## config.mk

```make
export PLATFORM = ihp-sg13g2
export DESIGN_NAME = serial_mac
export DESIGN_NICKNAME = d
export VERILOG_FILES = /design/src/rtl/nn_pkg.sv /design/src/rtl/mac_requant.sv /design/src/rtl/serial_mac.sv
export SDC_FILE = /design/constraint.sdc
export NUM_CORES = 1
export LEC_CHECK = 0
export BUFFER_PORTS_ARGS = -buffer_cell sg13g2_buf_4
export CORE_ASPECT_RATIO = 1.5
export CORE_MARGIN = 25
export CORE_UTILIZATION = 61
export DETAILED_ROUTE_END_ITERATION = 6
export HOLD_SLACK_MARGIN = 0.08
export PLACE_DENSITY = 0.81
export SETUP_SLACK_MARGIN = 0.02
export SYNTH_ARGS = -nofsm -noshare
export SYNTH_HDL_FRONTEND = slang
export SYNTH_SLANG_ARGS = --single-unit
```

## constraint.sdc

```tcl
create_clock -name clk -period 5.25 [get_ports clk]
set_input_delay 0 -clock clk [delete_from_list [all_inputs] [get_ports clk]]
set_output_delay 0 -clock clk [all_outputs]
set_load 0.02 [all_outputs]
```

## src/rtl/nn_pkg.sv

```systemverilog
// nn_pkg: shared neuron types, accumulator sizing and requantisation.
package nn_pkg;
  typedef enum logic {IDLE, ACCUM} mac_state_t;
  localparam int MAX_W = 128;
  function automatic int acc_w(input int q_size, input int input_size);
    return 2 * q_size + $clog2(input_size) + 1;
  endfunction
  // Round half-up, saturate to q_size bits, optional ReLU; result sits in the low q_size bits.
  function automatic logic signed [MAX_W-1:0] requant(input logic signed [MAX_W-1:0] s,
                                                      input int q_size, input int frac_bits,
                                                      input logic relu);
    logic signed [MAX_W-1:0] one, hi, lo, r;
    one = MAX_W'(1);
    hi = (one <<< (q_size - 1)) - one;
    lo = -hi - one;
    r = (s + (one <<< (frac_bits - 1))) >>> frac_bits;
    r = r > hi ? hi : r < lo ? lo : r;
    return relu && r[MAX_W-1] ? '0 : r;
  endfunction
endpackage

```

## src/rtl/mac_requant.sv

```systemverilog
// mac_requant: combinational requantisation of the accumulator sum to one output word.
module mac_requant import nn_pkg::*; #(
  parameter int Q_SIZE = 16,
  parameter int FRAC_BITS = 8,
  parameter int ACC_W = 35
) (
  input  logic [ACC_W-1:0]  sum,
  input  logic              relu_en,
  output logic [Q_SIZE-1:0] result
);
  assign result = Q_SIZE'(requant(MAX_W'($signed(sum)), Q_SIZE, FRAC_BITS, relu_en));
endmodule

```

## src/rtl/serial_mac.sv

```systemverilog
// serial_mac: serial multiply-accumulate neuron, one requantised result per INPUT_SIZE-element vector.
module serial_mac import nn_pkg::*; #(
  parameter int INPUT_SIZE = 8,
  parameter int Q_SIZE = 16,
  parameter int FRAC_BITS = 8
) (
  input  logic                          clk,
  input  logic                          rst_n,
  input  logic                          start,
  input  logic [Q_SIZE-1:0]             serial_in,
  output logic [$clog2(INPUT_SIZE)-1:0] weight_addr,
  input  logic [Q_SIZE-1:0]             weight_in,
  input  logic [Q_SIZE-1:0]             bias_in,
  input  logic                          relu_en,
  output logic [Q_SIZE-1:0]             result,
  output logic                          result_valid,
  output logic                          busy,
  output logic                          overrun
);
  localparam int ACC_W = acc_w(Q_SIZE, INPUT_SIZE);
  localparam int CW = $clog2(INPUT_SIZE);
  localparam logic [CW-1:0] LAST = CW'(INPUT_SIZE - 1);
  mac_state_t state;
  logic [CW-1:0] cnt;
  logic signed [ACC_W-1:0] acc, sum;
  logic signed [2*Q_SIZE-1:0] prod;
  logic relu, last, accept;
  logic [Q_SIZE-1:0] rq;
  always_comb begin
    prod = (2*Q_SIZE)'($signed(serial_in)) * (2*Q_SIZE)'($signed(weight_in));
    sum = acc + ACC_W'(prod);
    last = state == ACCUM && cnt == LAST;
    accept = start && (state == IDLE || last);
  end
  assign weight_addr = cnt;
  assign busy = state == ACCUM;
  mac_requant #(.Q_SIZE(Q_SIZE), .FRAC_BITS(FRAC_BITS), .ACC_W(ACC_W)) u_requant (
    .sum(sum),
    .relu_en(relu),
    .result(rq)
  );
  // A start in the last element cycle reloads acc while the finished sum is requantised.
  always_ff @(posedge clk or negedge rst_n)
    if (!rst_n) begin
      state <= IDLE;
      cnt <= '0;
      acc <= '0;
      relu <= 1'b0;
      result <= '0;
      result_valid <= 1'b0;
      overrun <= 1'b0;
    end else begin
      result_valid <= last;
      if (last) result <= rq;
      if (start && !accept) overrun <= 1'b1;
      if (accept) begin
        state <= ACCUM;
        cnt <= '0;
        acc <= ACC_W'($signed(bias_in)) <<< FRAC_BITS;
        relu <= relu_en;
      end else if (state == ACCUM) begin
        state <= last ? IDLE : ACCUM;
        cnt <= last ? '0 : cnt + CW'(1);
        acc <= sum;
      end
    end
endmodule

```

==> impl_metrics.ini <==
[synthesis]
yosys-top-cells-area = xnor2_1 (17%), nand2_1 (9.2%), o21ai_1 (9.2%)
synth_top_cell_by_area = xnor2_1
syn-cell-area_mm2 = 0.0405
ys_warn_count = 1
synth_common_cells = nand2_1 (513), xnor2_1 (467), o21ai_1 (410), a21oi_1 (275), buf_1 (268)
yosysUniqueCellTypes = 36
ys_ff_latch = 59
synth_cells = 3689
syn-num-nets = 3741
syn_area_per_cell_um2 = 11.0
synth_top_area_frac = 0.168
yosysMostFrequentCell = nand2_1
synth_seq_area_share = 0.0715
synth_ff_type = dfrbpq_1

[cells_and_area]
final_nets = 3727
fillerInstances = 3870
syn2layout_area_growth_pct = -1.05
drive_above_1_share = 0.0438
antenna-diode-count = 0

[place]
portBuffers = 73
gp_congestion = 0.507
dp_hpwl_mm = 74.7
pre_cts_slack_ns = 0.159

[status]
violations = fanout limit
status = finished with violations

[timing]
layout_setup_ws_ns = 0.328
max_freq_ghz = 0.203
hold_violations = 0
max_slew_margin = 0.774
finalCritPeriodShare = 0.938
setup_tns_ns = 0
fanout_violations = 1
finalSetupViolCount = 0
finalClockSkew_ns = 0.0188
worst_pin_slew_ns = 0.567
period_needed_ns = 4.92
slew_violations = 0
hold_slack_ns = 0.0789

[worst_setup_path]
rr_worst_depth = 28
cp_top_family = XOR/XNOR gates
worst-path-max-fanout = 8
cp.arrival_ns = 5.00
cp_data_required_time_ns = 5.33
criticalPathCategory = primary input to register
crit_cells = 32
cpMaxStageDelayCell = xor2_1
critPathMaxStageDelay_ns = 0.25
worstPathBufferInverterCount = 6
end_kind = register
startpoint_type = primary input

[cts]
clkTransAtPathRegs_ns = 0.02
clkSinkCount = 59
cts_buffer_depth = 2
htreeDepth = 4
clock_latency_ns = 0.22
cts_root_buf = buf_16
cts_tree = done
cts_made_buffers = 17

[floorplan]
rows = 83
die_x_um = 260
core_mm2 = 0.0658
io_pins = 74
initial_utilization = 0.615
tap_cells = 0
dieHeight_um = 365
dieArea_mm2 = 0.0951

[routing]
vias_per_cell = 6.80
wl_metal4_mm = 10.2
vias = 25000
drt-metal2-wl_mm = 47.2
routedWlPerCell_um = 24.2
drtIter0Drc = 2253
dr_wl_metal3_mm = 31.6
drc = 0
routed_wl_mm = 89.0
antenna_left = 0
top_layer_used = Metal5
firstDrtPassIters = 5

[run]
cap_violations = 0

[worst_hold_path]
hold_path_depth = 4
hold_path.class = primary input to register

[grt]
grt_pass1_wl_mm = 138
grt_pass1_vias = 21500
grt_max_degree = 17
grt_usage = 0.118
overflow = 0
antenna_found_initial = 0
-- layer usage --
layer   vias up  track usage
Metal4       10       0.0109
Metal5        -            0
Metal2    11200        0.337
Metal1    12400            -
Metal3     1390        0.146
-- stage by stage --
step	utilization	cells	cell area, um^2
6_report	0.608	3678	40000
4_1_cts	0.603	3641	39700
2_1_floorplan	-	3689	40500
3_3_place_gp	0.588	3607	38700
5_1_grt	0.608	3678	40000
3_5_place_dp	0.588	3607	38700
-- sequential cells by signal, indices dropped and copies added (netlist names) --
| signal | cells |
|---|---|
| acc | 36 |
| relu | 1 |
| weight_addr | 3 |
| result | 16 |
| overrun | 1 |
| result_valid | 1 |
| busy | 1 |
-- layout make-up --
type                            instances  area, um^2  area share
Clock buffer                           17         771      0.0193
Multi-Input combinational cell       3088       32000       0.800
Timing Repair Buffer                  429        3860      0.0965
Inverter                               80         435      0.0109
Clock inverter                          5        27.2    0.000680
Sequential cell                        59        2890      0.0722
-- placed cells by master (no fill, tap or decap) --
master,count
nand4_1,82
and3_1,35
dlygate4sd3_1,12
or3_1,29
or4_1,4
nor4_1,23
or2_1,64
buf_8,3
a21oi_2,10
and2_1,89
nand3_1,98
nand2_1,513
dfrbpq_1,59
mux2_1,28
and4_1,19
nor2b_1,58
a22oi_1,111
buf_1,309
buf_4,74
inv_1,85
nor2_2,4
nor3_2,5
nor2_1,253
a21o_1,94
nand2b_1,90
nand3b_1,22
nor2b_2,3
o21ai_1,410
xor2_1,162
a221oi_1,70
buf_16,17
nor3_1,57
nor4_2,5
xnor2_1,467
buf_2,31
nand2_2,9
a21oi_1,274
-- cells by family after synthesis --
kind of cell,share of synthesized area
DFF,0.0715
AOI/OAI and AO/OA,0.241
muxes,0.0126
and+or+nand+nor,0.312
buffers and inverters,0.137
xor gates and xnor gates,0.226
-- worst register-to-register path: cells and delay by family (launching register included) --
kind / cells / stage delay [ns]
AOI/OAI and AO/OA: 14 / 1.97
xor gates and xnor gates: 8 / 1.45
and+or+nand+nor: 4 / 0.59
buffers and inverters: 2 / 0.37
DFF: 1 / 0.28
-- repair_timing --
action                     CTS  global route
resized for setup            0             4
hold endpoints to repair    19             0
hold buffers                12             0
setup endpoints to repair    0            15
setup buffers                0            37
-- path summary, 6_finish.rpt --
| path | from | endpoint | slack (ns) |
|---|---|---|---|
| setup / recovery | weight_in[4] | result[14] | 0.33 |
| max in group asynchronous | rst_n | acc[13] | 4.18 |
| setup reg to reg | acc[15] | result[14] | 0.49 |
| hold / removal | bias_in[9] | acc[17] | 0.08 |
| min in group asynchronous | rst_n | result[12] | 0.37 |
| hold reg to reg | overrun | overrun | 0.28 |
Power is not shown: default switching activity piles up to over one toggle a cycle in this logic, so the estimate is an artifact.
